### src/rtl/axi_ocp_pkg.sv
// rtl/axi_ocp_pkg.sv - shared AXI/OCP default widths and address-packet layout
package axi_ocp_pkg;

    localparam int AXI_ID_W   = 4;
    localparam int AXI_LEN_W  = 8;
    localparam int AXI_ADDR_W = 32;

    // Field order {id, len, addr}; modules with other widths redeclare the same layout.
    typedef struct packed {
        logic [AXI_ID_W-1:0]   id;
        logic [AXI_LEN_W-1:0]  len;
        logic [AXI_ADDR_W-1:0] addr;
    } addr_pkt_t;

endpackage

### src/rtl/axi_rd_addr_splitter_fifo.sv
// rtl/axi_rd_addr_splitter_fifo.sv - parametrised FIFO; a pushed entry becomes poppable one edge later
module axi_rd_addr_splitter_fifo #(
    parameter int WIDTH = 8,
    parameter int DEPTH = 4
) (
    input  logic             clk,
    input  logic             rst,
    input  logic             push,
    input  logic [WIDTH-1:0] wdata,
    output logic             full,
    input  logic             pop,
    output logic [WIDTH-1:0] rdata,
    output logic             empty
);
    localparam int AW = $clog2(DEPTH);
    localparam logic [AW:0] PTR_ONE = (AW+1)'(1);

    logic [AW:0]      wr_ptr;
    logic [AW:0]      rd_ptr;
    logic [AW:0]      wr_ptr_vis;
    logic [WIDTH-1:0] mem [DEPTH];
    logic             do_push;
    logic             do_pop;

    assign do_push = push && !full;
    assign do_pop  = pop && !empty;

    // Full tracks the real write pointer; empty tracks a one-edge-delayed copy.
    assign full  = (wr_ptr[AW-1:0] == rd_ptr[AW-1:0]) && (wr_ptr[AW] != rd_ptr[AW]);
    assign empty = (rd_ptr == wr_ptr_vis);
    assign rdata = mem[rd_ptr[AW-1:0]];

    always_ff @(posedge clk or negedge rst) begin
        if (!rst) begin
            wr_ptr     <= '0;
            rd_ptr     <= '0;
            wr_ptr_vis <= '0;
        end else begin
            if (do_push) begin
                wr_ptr <= wr_ptr + PTR_ONE;
            end
            if (do_pop) begin
                rd_ptr <= rd_ptr + PTR_ONE;
            end
            wr_ptr_vis <= wr_ptr;
        end
    end

    always_ff @(posedge clk) begin
        if (do_push) begin
            mem[wr_ptr[AW-1:0]] <= wdata;
        end
    end

endmodule

### src/rtl/axi_rd_addr_splitter.sv
// rtl/axi_rd_addr_splitter.sv - AR FIFO plus IDLE/ACTIVE output stage emitting address packets
// AXI_RD_BURST_SPLIT_EN: split each AR into packets of at most MAX_BURST beats.
module axi_rd_addr_splitter
    import axi_ocp_pkg::*;
#(
    parameter int ID_W       = AXI_ID_W,
    parameter int LEN_W      = AXI_LEN_W,
    parameter int ADDR_W     = AXI_ADDR_W,
    parameter int DEPTH      = 4,
    parameter int MAX_BURST  = 16,
    parameter int BEAT_BYTES = 4
) (
    input  logic              clk,
    input  logic              rst,
    input  logic              arvalid,
    output logic              arready,
    input  logic [ID_W-1:0]   arid,
    input  logic [LEN_W-1:0]  arlen,
    input  logic [ADDR_W-1:0] araddr,
    input  logic              hold_in,
    output logic              pkt_vld,
    output logic [ID_W-1:0]   pkt_id,
    output logic [LEN_W-1:0]  pkt_len,
    output logic [ADDR_W-1:0] pkt_addr,
    output logic              pkt_last
);
    typedef struct packed {
        logic [ID_W-1:0]   id;
        logic [LEN_W-1:0]  len;
        logic [ADDR_W-1:0] addr;
    } packet_t;

    typedef enum logic {IDLE, ACTIVE} state_t;

    if (DEPTH < 2 || (DEPTH & (DEPTH - 1)) != 0 || MAX_BURST < 1 || MAX_BURST > (1 << LEN_W) ||
        (MAX_BURST & (MAX_BURST - 1)) != 0 || BEAT_BYTES < 1 || (BEAT_BYTES & (BEAT_BYTES - 1)) != 0) begin : g_bad_cfg
        $error("axi_rd_addr_splitter: illegal DEPTH/MAX_BURST/BEAT_BYTES");
    end

    state_t            state_q;
    state_t            state_d;
    packet_t           wr_pkt;
    packet_t           head;
    logic              fifo_full;
    logic              fifo_empty;
    logic              pop;
    logic              load;
    logic              consume;
    logic [ID_W-1:0]   id_d;
    logic [LEN_W-1:0]  len_d;
    logic [ADDR_W-1:0] addr_d;
    logic              last_d;

`ifdef AXI_RD_BURST_SPLIT_EN
    localparam logic [LEN_W:0] ONE        = (LEN_W+1)'(1);
    localparam logic [LEN_W:0] MAXB       = (LEN_W+1)'(MAX_BURST);
    localparam int             BEAT_SHIFT = $clog2(BEAT_BYTES);

    // Beats still owed by the current AR after the packet now in the output register.
    logic [LEN_W:0] rem_q;
    logic [LEN_W:0] rem_d;
    logic [LEN_W:0] avail;
    logic [LEN_W:0] beats;
    logic           advance;
`endif

    assign wr_pkt  = {arid, arlen, araddr};
    assign arready = rst && !fifo_full;
    assign pkt_vld = (state_q == ACTIVE);
    assign consume = pkt_vld && !hold_in;

    axi_rd_addr_splitter_fifo #(
        .WIDTH ($bits(packet_t)),
        .DEPTH (DEPTH)
    ) u_fifo (
        .clk   (clk),
        .rst   (rst),
        .push  (arvalid && arready),
        .wdata (wr_pkt),
        .full  (fifo_full),
        .pop   (pop),
        .rdata (head),
        .empty (fifo_empty)
    );

    always_comb begin
        state_d = state_q;
        pop     = 1'b0;
        load    = 1'b0;
`ifdef AXI_RD_BURST_SPLIT_EN
        advance = 1'b0;
`endif
        case (state_q)
            IDLE: begin
                if (!fifo_empty) begin
                    pop     = 1'b1;
                    load    = 1'b1;
                    state_d = ACTIVE;
                end
            end
            ACTIVE: begin
                if (consume) begin
                    if (pkt_last && !fifo_empty) begin
                        pop  = 1'b1;
                        load = 1'b1;
                    end else if (pkt_last) begin
                        state_d = IDLE;
                    end
`ifdef AXI_RD_BURST_SPLIT_EN
                    else begin
                        advance = 1'b1;
                    end
`endif
                end
            end
            default: state_d = IDLE;
        endcase

        id_d   = pkt_id;
        len_d  = pkt_len;
        addr_d = pkt_addr;
        last_d = pkt_last;
`ifdef AXI_RD_BURST_SPLIT_EN
        avail = load ? ({1'b0, head.len} + ONE) : rem_q;
        beats = (avail > MAXB) ? MAXB : avail;
        rem_d = rem_q;
        if (load || advance) begin
            len_d  = LEN_W'(beats - ONE);
            rem_d  = avail - beats;
            last_d = (avail <= MAXB);
        end
        if (load) begin
            id_d   = head.id;
            addr_d = head.addr;
        end else if (advance) begin
            addr_d = pkt_addr + (ADDR_W'({1'b0, pkt_len} + ONE) << BEAT_SHIFT);
        end
`else
        if (load) begin
            id_d   = head.id;
            len_d  = head.len;
            addr_d = head.addr;
            last_d = 1'b1;
        end
`endif
    end

    always_ff @(posedge clk or negedge rst) begin
        if (!rst) begin
            state_q  <= IDLE;
            pkt_id   <= '0;
            pkt_len  <= '0;
            pkt_addr <= '0;
            pkt_last <= 1'b0;
`ifdef AXI_RD_BURST_SPLIT_EN
            rem_q    <= '0;
`endif
        end else begin
            state_q  <= state_d;
            pkt_id   <= id_d;
            pkt_len  <= len_d;
            pkt_addr <= addr_d;
            pkt_last <= last_d;
`ifdef AXI_RD_BURST_SPLIT_EN
            rem_q    <= rem_d;
`endif
        end
    end

endmodule

### config.mk
export PLATFORM = asap7
export DESIGN_NAME = axi_rd_addr_splitter
export DESIGN_NICKNAME = d
export VERILOG_FILES = /design/src/rtl/axi_ocp_pkg.sv /design/src/rtl/axi_rd_addr_splitter_fifo.sv /design/src/rtl/axi_rd_addr_splitter.sv
export SDC_FILE = /design/constraint.sdc
export NUM_CORES = 1
export LEC_CHECK = 0
export BUFFER_PORTS_ARGS = -buffer_cell BUFx4_ASAP7_75t_R
export CAP_MARGIN = 20
export CORE_MARGIN = 1
export CORE_UTILIZATION = 39
export CORNER = TC
export CTS_BUF_LIST = BUFx4_ASAP7_75t_R
export CTS_CLUSTER_SIZE = 12
export DETAILED_ROUTE_END_ITERATION = 6
export HOLD_SLACK_MARGIN = 6.0
export PLACE_DENSITY = 0.58
export RECOVER_POWER = 25
export SLEW_MARGIN = 0
export SYNTH_ARGS = -nofsm -noshare
export SYNTH_HDL_FRONTEND = slang
export SYNTH_SLANG_ARGS = --single-unit
### constraint.sdc
# times in ps, capacitances in fF
create_clock -name clk -period 325 [get_ports clk]
set_input_delay 16.25 -clock clk [delete_from_list [all_inputs] [get_ports clk]]
set_output_delay 16.25 -clock clk [all_outputs]
set_load 2 [all_outputs]
## Yosys cells after proc, flatten, opt, wreduce, memory -nomap -nowiden

Memory sizes are Yosys's and may differ from the RTL's. A register that Yosys moved wholly into a read port is not among the register bits.
Cells that the tools add are included.

| storage, ports and cells | value |
|---|---|
| logic and storage cells | 33 |
| input port bits | 48 |
| output and inout port bits | 47 |
| bits in writable memories | 176 |
| register bits after elaboration | 11 |
| memories | 1 |

Memories:

| name | words | bits a word | rd ports | clocked after Yosys merged registers in | wr ports | line | source |
|---|---|---|---|---|---|---|---|
| u_fifo.mem | 4 | 44 | 1 | 1 | 1 | axi_rd_addr_splitter_fifo.sv:21 | `logic [WIDTH-1:0] mem [DEPTH];` |

| cells by class | value |
|---|---|
| add/subtract/negate cells | 2 |
| equal/unequal tests | 3 |
| mux-type cells | 10 |
| reductions and logical operators | 11 |
| bitwise gates (word level) | 1 |

Operators by type and width:

| cell | count |
|---|---|
| 1-bit two-way mux | 8 |
| 1-bit logical AND | 7 |
| 3-bit by 1-bit adder with 3-bit output (second input constant) | 2 |
| 1-bit logical NOT | 4 |
| 1-bit one-hot mux with 2 select lines | 2 |
| 3-bit == test | 1 |
| 2-bit == test | 1 |
| 1-bit inequality test | 1 |
| 1-bit inverter | 1 |

## Longest topological paths before layout

Gate-level depths: netlist (run 1).

| logic depth | value |
|---|---|
| depth in word-level cells | 8 |
| gate-level depth with buffers | 8 |
| gate-level depth less buffers | 4 |

## Hierarchy

Synthesis (run 1) repeated with hierarchy kept, for this count alone.

| second synthesis, totals | value |
|---|---|
| cell total of the unflattened synthesis | 1258 |
| area total of the unflattened synthesis | 159.709 sq um |

Modules (own cells, without submodules):

| module | area an instance (sq um) | cells each | instances | sequential area each (sq um) |
|---|---|---|---|---|
| axi_rd_addr_splitter_fifo | 126.175 | 1054 | 1 | 54.733 |
| axi_rd_addr_splitter | 33.534 | 204 | 1 | 17.438 |

## Worst setup path after synthesis (run 1)

No wires, ideal clock.

| timing path | value |
|---|---|
| path kind | flip-flop to flip-flop |
| start point | reg u_fifo.wr_ptr[1] |
| end point | mem u_fifo.mem[0][23] (netlist bit) |
| path buffers | 4 |
| period minus slack after synthesis | 276.4 ps |
| setup time | 19.9 ps |
| setup slack | 48.6 ps |
| arrival time | 256.6 ps |
| required time | 305.1 ps |
| cell stages (with the launch flop) | 8 |
| cells stage by stage | DFFASRHQNx1 -> BUFx3 -> AND4x1 -> OA31x2 -> BUFx3 -> BUFx3 -> BUFx3 -> AO21x1 |

| on the way | value |
|---|---|
| word-level cells in the longest chain between the ends | 8 |

Ends and longest elaborated chain:

| item | line | source |
|---|---|---|
| start, declared | axi_rd_addr_splitter_fifo.sv:18 | `logic [AW:0] wr_ptr;` |
| start signal, assigned | axi_rd_addr_splitter_fifo.sv:40 | `wr_ptr <= wr_ptr + PTR_ONE;` |
| 2-bit == test | axi_rd_addr_splitter_fifo.sv:29 | `assign full = (wr_ptr[AW-1:0] == rd_ptr[AW-1:0]) && (wr_ptr[AW] != rd_ptr[AW]);` |
| 1-bit logical AND | axi_rd_addr_splitter_fifo.sv:29 |  |
| 1-bit logical NOT | axi_rd_addr_splitter_fifo.sv:25, axi_rd_addr_splitter.sv:68 |  |
| 1-bit logical AND | axi_rd_addr_splitter.sv:68 | `assign arready = rst && !fifo_full;` |
| 1-bit logical AND | axi_rd_addr_splitter.sv:78 | `.push (arvalid && arready),` |
| 1-bit logical AND | axi_rd_addr_splitter_fifo.sv:25 | `assign do_push = push && !full;` |
| 1-bit two-way mux | axi_rd_addr_splitter_fifo.sv:50 | `if (do_push) begin` |
| 1-bit two-way mux (not written as such) | axi_rd_addr_splitter_fifo.sv:51 | `mem[wr_ptr[AW-1:0]] <= wdata;` |
| end, declared | axi_rd_addr_splitter_fifo.sv:21 |  |

Several ways; a longest one is shown, not always the timed one.

## Final worst setup path (run 1)

| timing path | value |
|---|---|
| start point | reg u_fifo.rd_ptr[1] |
| end point | reg pkt_id[2] (read register of u_fifo.mem) |

| on the way | value |
|---|---|
| word-level cells in the longest chain between the ends | 6 |
| elaborated cells on any way between the ends | 7 |
| those cells by class | eq/ne (1); mux (4); reduce/logical (2) |

Ends and longest elaborated chain:

| item | line | source |
|---|---|---|
| start, declared | axi_rd_addr_splitter_fifo.sv:19 | `logic [AW:0] rd_ptr;` |
| start signal, assigned | axi_rd_addr_splitter_fifo.sv:43 | `rd_ptr <= rd_ptr + PTR_ONE;` |
| 3-bit == test | axi_rd_addr_splitter_fifo.sv:30 | `assign empty = (rd_ptr == wr_ptr_vis);` |
| 1-bit logical NOT | axi_rd_addr_splitter.sv:103 | `if (pkt_last && !fifo_empty) begin` |
| 1-bit logical AND | axi_rd_addr_splitter.sv:103 |  |
| 1-bit two-way mux | axi_rd_addr_splitter.sv:103 |  |
| 1-bit two-way mux | axi_rd_addr_splitter.sv:102 | `if (consume) begin` |
| 1-bit one-hot mux with 2 select lines | axi_rd_addr_splitter.sv:93 | `case (state_q)` |
| end, declared | axi_rd_addr_splitter.sv:22 | `output logic [ID_W-1:0] pkt_id,` |

Several ways; a longest one is shown, not always the timed one.
A chain may end at the register's enable or synchronous reset.

==> reports/qor.csv, run 1 <==
stage,metric,value,unit
die,die-height,21.8,µm
setup_path,crit_buf_inv,3,
routing,wl_m3,1720,µm
sta,hold_viol,0,
power,sw_frac_of_total,34.1,%
setup_path,start_kind,flip-flop,
finish,fin_nets,1579,
die,rows,73,
grt,grt_pass1_vias,10700,
die,io_pins,95,
grt,grt_usage,8.92,%
setup_path,crit-reg2reg-capture,pkt_id[2]$_DFFE_PN0P_,
power,intPower,3.33,mW
routing,wl_m4,288,µm
setup_path,cp_data_required_time,403,ps
hold_path,hold_path_depth,6,
power,p_clk_share,14.0,%
placement,post-place-ws,25.8,ps
clock_network,clock_latency,99,ps
clock_network,cts_tree,done,
routing,dr.pass1.iters,4,
sta,grt_setup_unrepaired,no,
finish,final_cell_mix,"232 x BUFx2, 180 x INVx1, 176 x DFFHQNx1",
yosys,synth.distinct_cells,28,
hold_path,hold_class,in -> reg,
yosys,synth-seq-cells,231,
sta,slew_viol_final,0,
setup_path,r2r-start,u_fifo.rd_ptr[1]$_DFFE_PN0P_,
yosys,synthFlopType,DFFHQNx1,
power,pwr-share-seq,36.8,%
setup_path,end_kind,flip-flop,
setup_path,max_stage_delay,61,ps
sta,min_period,324,ps
placement,io_buffers,94,
yosys,syn_area,153,µm²
routing,maxUsedRoutingLayer,M5,
routing,drtIter0Drc,198,
sta,fmax,3.09,GHz
sta,fin_ws,0.900,ps
die,die-width,21.8,µm
finish,n_antenna_cell,0,
run,cap_violations,0,
clock_network,htree_num_levels,2,
sta,hold_ws,19.0,ps
placement,place_congestion,0.528,
yosys,yosys_warnings,1,
yosys,ys_seq_area_share,47.1,%
sta,fin_crit_sh,99.7,%
sta,tns,0,ps
routing,m2_length,1410,µm
setup_path,rrSetupSlack,0.9,ps
finish,drive_above_1_share,41.6,%
routing,drc,0,
setup_path,crit_fanout,44,
die,start_util,39.4,%
yosys,syn_area_per_cell,0.131,µm²
setup_path,timing.setup.critical_path_class,reg -> reg,
routing,ant_nets,0,
sta,setup_violations,0,
sta,worst_pin_slew,124,ps
run_status,status,"complete, no violations",
routing,vias,11500,
power,p_switching,1.72,mW
clock_network,clock_tree.buffer_depth,3,
setup_path,slowest_stage,DFFASRHQNx1,
power,p_leak,151,nW
setup_path,critPathArrivalTime,402,ps
clock_network,cts.sinks,231,
setup_path,cp_top_family,buffers and inverters,
finish,layout_commonest_cell,BUFx2,
grt,grt_start_max_net_pins,119,
sta,slew_headroom,61.3,%
placement,dpl.hpwl,2000,µm
die,coreArea,390,µm²
clock_network,clk_pin_slew,20,ps
power,combPwrFrac,49.1,%
clock_network,cts_root_buf,BUFx4,
routing,viasPerCell,6.74,
finish,n_fill_cell,2077,
clock_network,cts_buffers,43,
yosys,synthCells,1168,
routing,wl_per_cell,2.05,µm
yosys,synth-async-reset-ratio,23.8,%
routing,drt-total-wl,3510,µm
power,cellPowerDensity,26400,mW/mm²
sta,fin_skew,7.63,ps
hold_path,holdPathEnd,u_fifo.mem[0][29]$_DFFE_PP_,
setup_path,worstRegToRegCells,7,
finish,syn2layout_area_growth,24.9,%
power,ir_drop,9.44,mV
grt,grt-ovfl-total,0,
setup_path,critical_path.cell_chain,"BUFx3, BUFx10, BUFx24, NAND2x2, OA211x2, OR3x1, OA21x2",
die,dieArea,476,µm²
hold_path,min_from,araddr[29],
grt,grt_first_pass_wirelength,5520,µm
-- flip-flops by register name (all words and copies together) (netlist names) --
signal             flops
u_fifo.wr_ptr_vis      3
pkt_len                8
pkt_id                 4
u_fifo.rd_ptr          3
pkt_addr              32
pkt_last               1
u_fifo.mem           176
pkt_vld                1
u_fifo.wr_ptr          3
-- cell families (layout without fill, tap and decap cells) --
family / after synthesis / in the layout / share of synthesized area [%]
AND/OR/NAND/NOR: 281 / 281 / 16.9
other: 1 / 55 / 0.0285
buffers and inverters: 283 / 626 / 10.4
flip-flops: 231 / 231 / 47.1
XOR/XNOR: 13 / 13 / 1.38
AO/OA/AOI/OAI: 359 / 359 / 24.2
-- cell usage after synthesis (2+ instances only) --
| library cell | number | share of area, % |
|---|---|---|
| AND2x2 | 4 | 0.23 |
| AND3x1 | 2 | 0.11 |
| AND4x1 | 45 | 3.0 |
| AO21x1 | 132 | 7.5 |
| AOI21x1 | 45 | 3.4 |
| BUFx2 | 75 | 3.6 |
| BUFx3 | 18 | 1.0 |
| BUFx4f | 5 | 0.38 |
| BUFx6f | 3 | 0.29 |
| DFFASRHQNx1 | 55 | 14 |
| DFFHQNx1 | 176 | 33 |
| INVx1 | 182 | 5.2 |
| NAND2x1 | 92 | 5.2 |
| NOR2x1 | 45 | 2.6 |
| OA211x2 | 88 | 6.7 |
| OA21x2 | 89 | 5.9 |
| OA31x2 | 2 | 0.29 |
| OR3x1 | 47 | 2.7 |
| OR4x1 | 44 | 2.9 |
| XNOR2x2 | 9 | 0.94 |
| XOR2x1 | 2 | 0.23 |
| XOR2x2 | 2 | 0.21 |
-- layer usage --
layer | track usage (%) | up-vias
M1 | - | 4599
M3 | 18.5 | 502
M2 | 20.5 | 6329
M7 | 0 | -
M6 | 0 | 0
M4 | 2.45 | 110
M5 | 1.94 | 0
-- worst reg2reg max path, delay by kind of cell, from the launching register on --
kind | cells | stage delay [ps]
buffers and inverters | 3 | 119
DFF | 1 | 61
and+or+nand+nor | 2 | 75
AOI/OAI and AO/OA | 2 | 52
-- stage by stage --
step	utilization [%]	area [µm²]	power, mW	instances
finish	49.2	192	5.05	1711
global route	49.2	192	5.25	1711
CTS	48.8	190	5.03	1707
detailed placement	42.4	165	4.18	1393
global placement	42.4	165	4.17	1393
floorplan	-	156	3.81	1222
-- what timing repair did --
item	CTS	global route
setup buffers	6	2
setup endpoints to repair	1	21
gates resized for setup	0	8
pin swaps	0	11
hold endpoints to repair	234	0
hold buffers	229	0
cloned	0	1
-- power by group through the flow --
| stage | sequential [mW] | clock [mW] | combinational [mW] |
|---|---|---|---|
| floorplan | 1.87 | 0 | 1.93 |
| global placement | 1.90 | 0 | 2.26 |
| detailed placement | 1.90 | 0 | 2.28 |
| CTS | 1.86 | 0.719 | 2.45 |
| global route | 1.88 | 0.755 | 2.61 |
| finish | 1.86 | 0.709 | 2.48 |
-- worst max path at each step --
stage / startpoint / cells past startpoint / endpoint / slack [ps]
2_1_floorplan: u_fifo.wr_ptr[1]$_DFFE_PN0P_ / 7 / u_fifo.mem[0][23]$_DFFE_PP_ / 49
3_3_place_gp: u_fifo.rd_ptr[0]$_DFFE_PN0P_ / 5 / u_fifo.mem[3][36]$_DFFE_PP_ / 31
3_5_place_dp: u_fifo.rd_ptr[0]$_DFFE_PN0P_ / 5 / u_fifo.mem[3][34]$_DFFE_PP_ / 26
4_1_cts: u_fifo.wr_ptr[2]$_DFFE_PN0P_ / 4 / arready / 9
5_1_grt: u_fifo.rd_ptr[1]$_DFFE_PN0P_ / 5 / arready / 3
6_report: u_fifo.rd_ptr[1]$_DFFE_PN0P_ / 7 / pkt_id[2]$_DFFE_PN0P_ / 0.9
-- area by class of cell --
type                            instances  area (µm²)  share of cell area (%)
Sequential cell                       231        72.2                    37.7
Multi-Input combinational cell        653        65.5                    34.2
Timing Repair Buffer                  365        31.5                    16.4
Inverter                              182        7.99                    4.17
Clock buffer                           71        7.25                    3.78
Tap cell                              146        4.26                    2.22
Tie cell                               55        2.41                    1.26
Clock inverter                          8       0.481                   0.251
Note: power is estimated with default switching activity, not from simulation.
==> inputs of run 2 (changes only) <==
ABC_AREA = 1   (was default)
PLACE_DENSITY = 0.57   (was 0.58)
==> run 2 against run 1 <==
Compared with the run above:
- the run now ends with setup timing unresolved
- power is 12% higher
- setup slack lost 2.8 ps
- area after synthesis increased by 25%
- routed wire length increased by 27%
- via count is 18% higher
- register-to-register slack got worse by 3 ps
- critical path type unchanged
- highest routed layer unchanged
==> reports/qor.csv, run 2 <==
stage,metric,value,unit
setup_path,crit_start,u_fifo.rd_ptr[2]$_DFFE_PN0P_,
setup_path,critical_path.cell_chain,"XOR2x2, NAND2x1, OAI21x1, NOR2x2, BUFx6f, BUFx24, NAND3x1, BUFx2, NAND2x1",
die,die-width,24.2,µm
run,cap_violations,0,
setup_path,slowest_stage,DFFASRHQNx1,
routing,dr.pass1.iters,3,
grt,grt_pass1_vias,12900,
power,ir_drop,11.1,mV
yosys,synthCells,1496,
finish,syn2layout_area_growth,21.5,%
yosys,ys_seq_area_share,37.6,%
sta,fin_skew,7.22,ps
sta,fin_crit_sh,101,%
run_status,status,finished with violations,
setup_path,crit_fanout,28,
routing,wl_m4,327,µm
yosys,synth_common_cells,"233 x INVx1, 182 x NAND2x1, 181 x OAI21x1",
setup_path,start_kind,flip-flop,
placement,dpl.hpwl,2470,µm
finish,final_cell_mix,"230 x BUFx2, 228 x INVx1, 182 x NAND2x1",
routing,viasPerCell,6.68,
setup_path,critPathArrivalTime,417,ps
grt,grt_start_max_net_pins,81,
sta,hold_ws,12.2,ps
setup_path,end_kind,flip-flop,
yosys,synth.distinct_cells,23,
finish,finalInstanceArea,233,µm²
setup_path,crit-reg2reg-capture,u_fifo.mem[1][20]$_DFFE_PP_,
setup_path,cp_data_required_time,415,ps
sta,min_period,327,ps
die,io_pins,95,
power,total_power,5.66,mW
sta,worst_pin_slew,157,ps
placement,dp_cells,1701,
yosys,syn_area_per_cell,0.128,µm²
clock_network,clock_tree.buffer_depth,3,
clock_network,cts.sinks,231,
routing,vias,13600,
yosys,yosys_warnings,1,
clock_network,cts_root_buf,BUFx4,
run_status,violations,setup timing,
finish,fin_nets,1884,
finish,layout_commonest_cell,BUFx2,
grt,grt_first_pass_wirelength,6780,µm
sta,setup_violations,3,
placement,place_congestion,0.522,
placement,postPlaceCellArea,203,µm²
die,die-height,24.2,µm
sta,fin_ws,-1.91,ps
yosys,synth_most_common_cell,INVx1,
yosys,synth_top_cell_by_area,DFFHQNx1,
clock_network,cts_buffers,44,
setup_path,max_stage_delay,78,ps
sta,fmax,3.06,GHz
finish,drive_above_1_share,29.9,%
yosys,synth_top_area_share,26.7,%
yosys,synth-async-reset-ratio,23.8,%
placement,io_buffers,94,
routing,drtIter0Drc,208,
finish,largest_reg_flops,176,
setup_path,endpoint,u_fifo.mem[1][20]$_DFFE_PP_,
yosys,synth-seq-cells,231,
sta,slew_headroom,50.8,%
sta,hold_viol,0,
routing,drc,0,
routing,wl_m3,2210,µm
grt,grt_usage,9.09,%
clock_network,cts_tree,done,
sta,slew_viol_final,0,
power,p_leak,177,nW
yosys,syn_area,192,µm²
grt,grt-ovfl-total,0,
routing,ant_nets,0,
setup_path,timing.setup.critical_path_class,reg -> reg,
finish,n_fill_cell,2531,
setup_path,rrSetupSlack,-2,ps
yosys,synthFlopType,DFFHQNx1,
routing,m2_length,1770,µm
sta,grt_setup_unrepaired,yes,
routing,drt-total-wl,4440,µm
setup_path,r2r-start,u_fifo.rd_ptr[2]$_DFFE_PN0P_,
finish,fin_cells,2034,
setup_path,path_common_cell,NAND2x1,
power,cellPowerDensity,24200,mW/mm²
finish,n_antenna_cell,0,
die,start_util,39.7,%
yosys,synthTopCellsByArea,"DFFHQNx1 27%, NAND3x1 15%, OAI21x1 11%",
clock_network,htree_num_levels,2,
die,coreArea,484,µm²
finish,post-route-util,48.2,%
die,dieArea,585,µm²
clock_network,clk_pin_slew,18,ps
routing,wl_per_cell,2.18,µm
die,rows,81,
setup_path,worstRegToRegCells,9,
hold_path,hold_class,in -> reg,
routing,maxUsedRoutingLayer,M5,
clock_network,clock_latency,99,ps
-- run 2: cell count changes in the layout (fill, tap and decap cells not counted), moves of 9 or more --
cell / change
BUFx6f: +9
NAND3x2: +12
OA211x2: -88
OR3x1: -47
AND2x2: +41
OAI21x1: +180
OA21x2: -88
BUFx3: +14
INVx1: +48
OR4x1: -44
NAND2x1: +97
NAND3x1: +164
AO21x1: +44
AND4x1: -45
-- run 2: layout make-up --
| type | instances | area (µm²) | area share (%) |
|---|---|---|---|
| Clock buffer | 75 | 7.65 | 3.28 |
| Clock inverter | 7 | 0.423 | 0.181 |
| Inverter | 235 | 10.5 | 4.48 |
| Multi-Input combinational cell | 873 | 98.6 | 42.3 |
| Sequential cell | 231 | 72.2 | 30.9 |
| Tap cell | 162 | 4.72 | 2.02 |
| Tie cell | 55 | 2.41 | 1.03 |
| Timing Repair Buffer | 396 | 36.9 | 15.8 |
-- run 2: kinds of logic (layout without fill, tap and decap cells) --
logic type             Yosys count  count (layout)  share of synthesized area, %
buffers and inverters          391             713                          11.9
other                            1              55                        0.0228
flip-flops                     231             231                          37.6
AND/OR/NAND/NOR                457             457                          27.6
XOR/XNOR                        13              13                          1.09
AO/OA/AOI/OAI                  403             403                          21.8
-- run 2: how the worst min path moves through the flow --
stage	from	end	slack, ps	cells past startpoint
5_1_grt	araddr[20]	u_fifo.mem[3][20]$_DFFE_PP_	6	6
3_5_place_dp	rst	pkt_id[1]$_DFFE_PN0P_	32	1
3_3_place_gp	rst	pkt_id[1]$_DFFE_PN0P_	32	1
4_1_cts	araddr[23]	u_fifo.mem[3][23]$_DFFE_PP_	6	6
6_report	araddr[20]	u_fifo.mem[0][20]$_DFFE_PP_	12	6
2_1_floorplan	rst	pkt_addr[0]$_DFFE_PN0P_	-5	0
-- run 2: critical path, delay by kind of cell (launching register included) --
kind / cells / cell delay, ps
buffers and inverters: 3 / 81
flip-flops: 1 / 78
AND/OR/NAND/NOR: 4 / 67
XOR/XNOR: 1 / 43
AO/OA/AOI/OAI: 1 / 17
-- run 2: report_power, final --
group / switching [mW] / internal [mW]
combinational: 1.82 / 1.33
sequential: 0.198 / 1.56
clock: 0.330 / 0.412
-- run 2: through the flow --
stage / setup WS (ps) / TNS, ps
finish: -1.91 / -3.08
global route: -10.5 / -78.1
CTS: 0.466 / 0
detailed placement: -13.1 / -294
global placement: -9.89 / -144
floorplan: 35.4 / 0
-- run 2: layer usage --
layer	track usage, %	vias up
M1	-	5322
M2	21.1	7597
M3	19.0	550
M4	1.86	111
M5	2.20	0
M6	0	0
M7	0	-
-- run 2: what timing repair did --
action                                  in CTS  in global routing
cloned                                       0                  6
gates resized for setup                      3                 25
setup buffers                                0                 16
endpoints found under the setup margin      39                 95
pin swaps                                    0                 13
hold buffers                               227                  6
endpoints found under the hold margin      235                 14
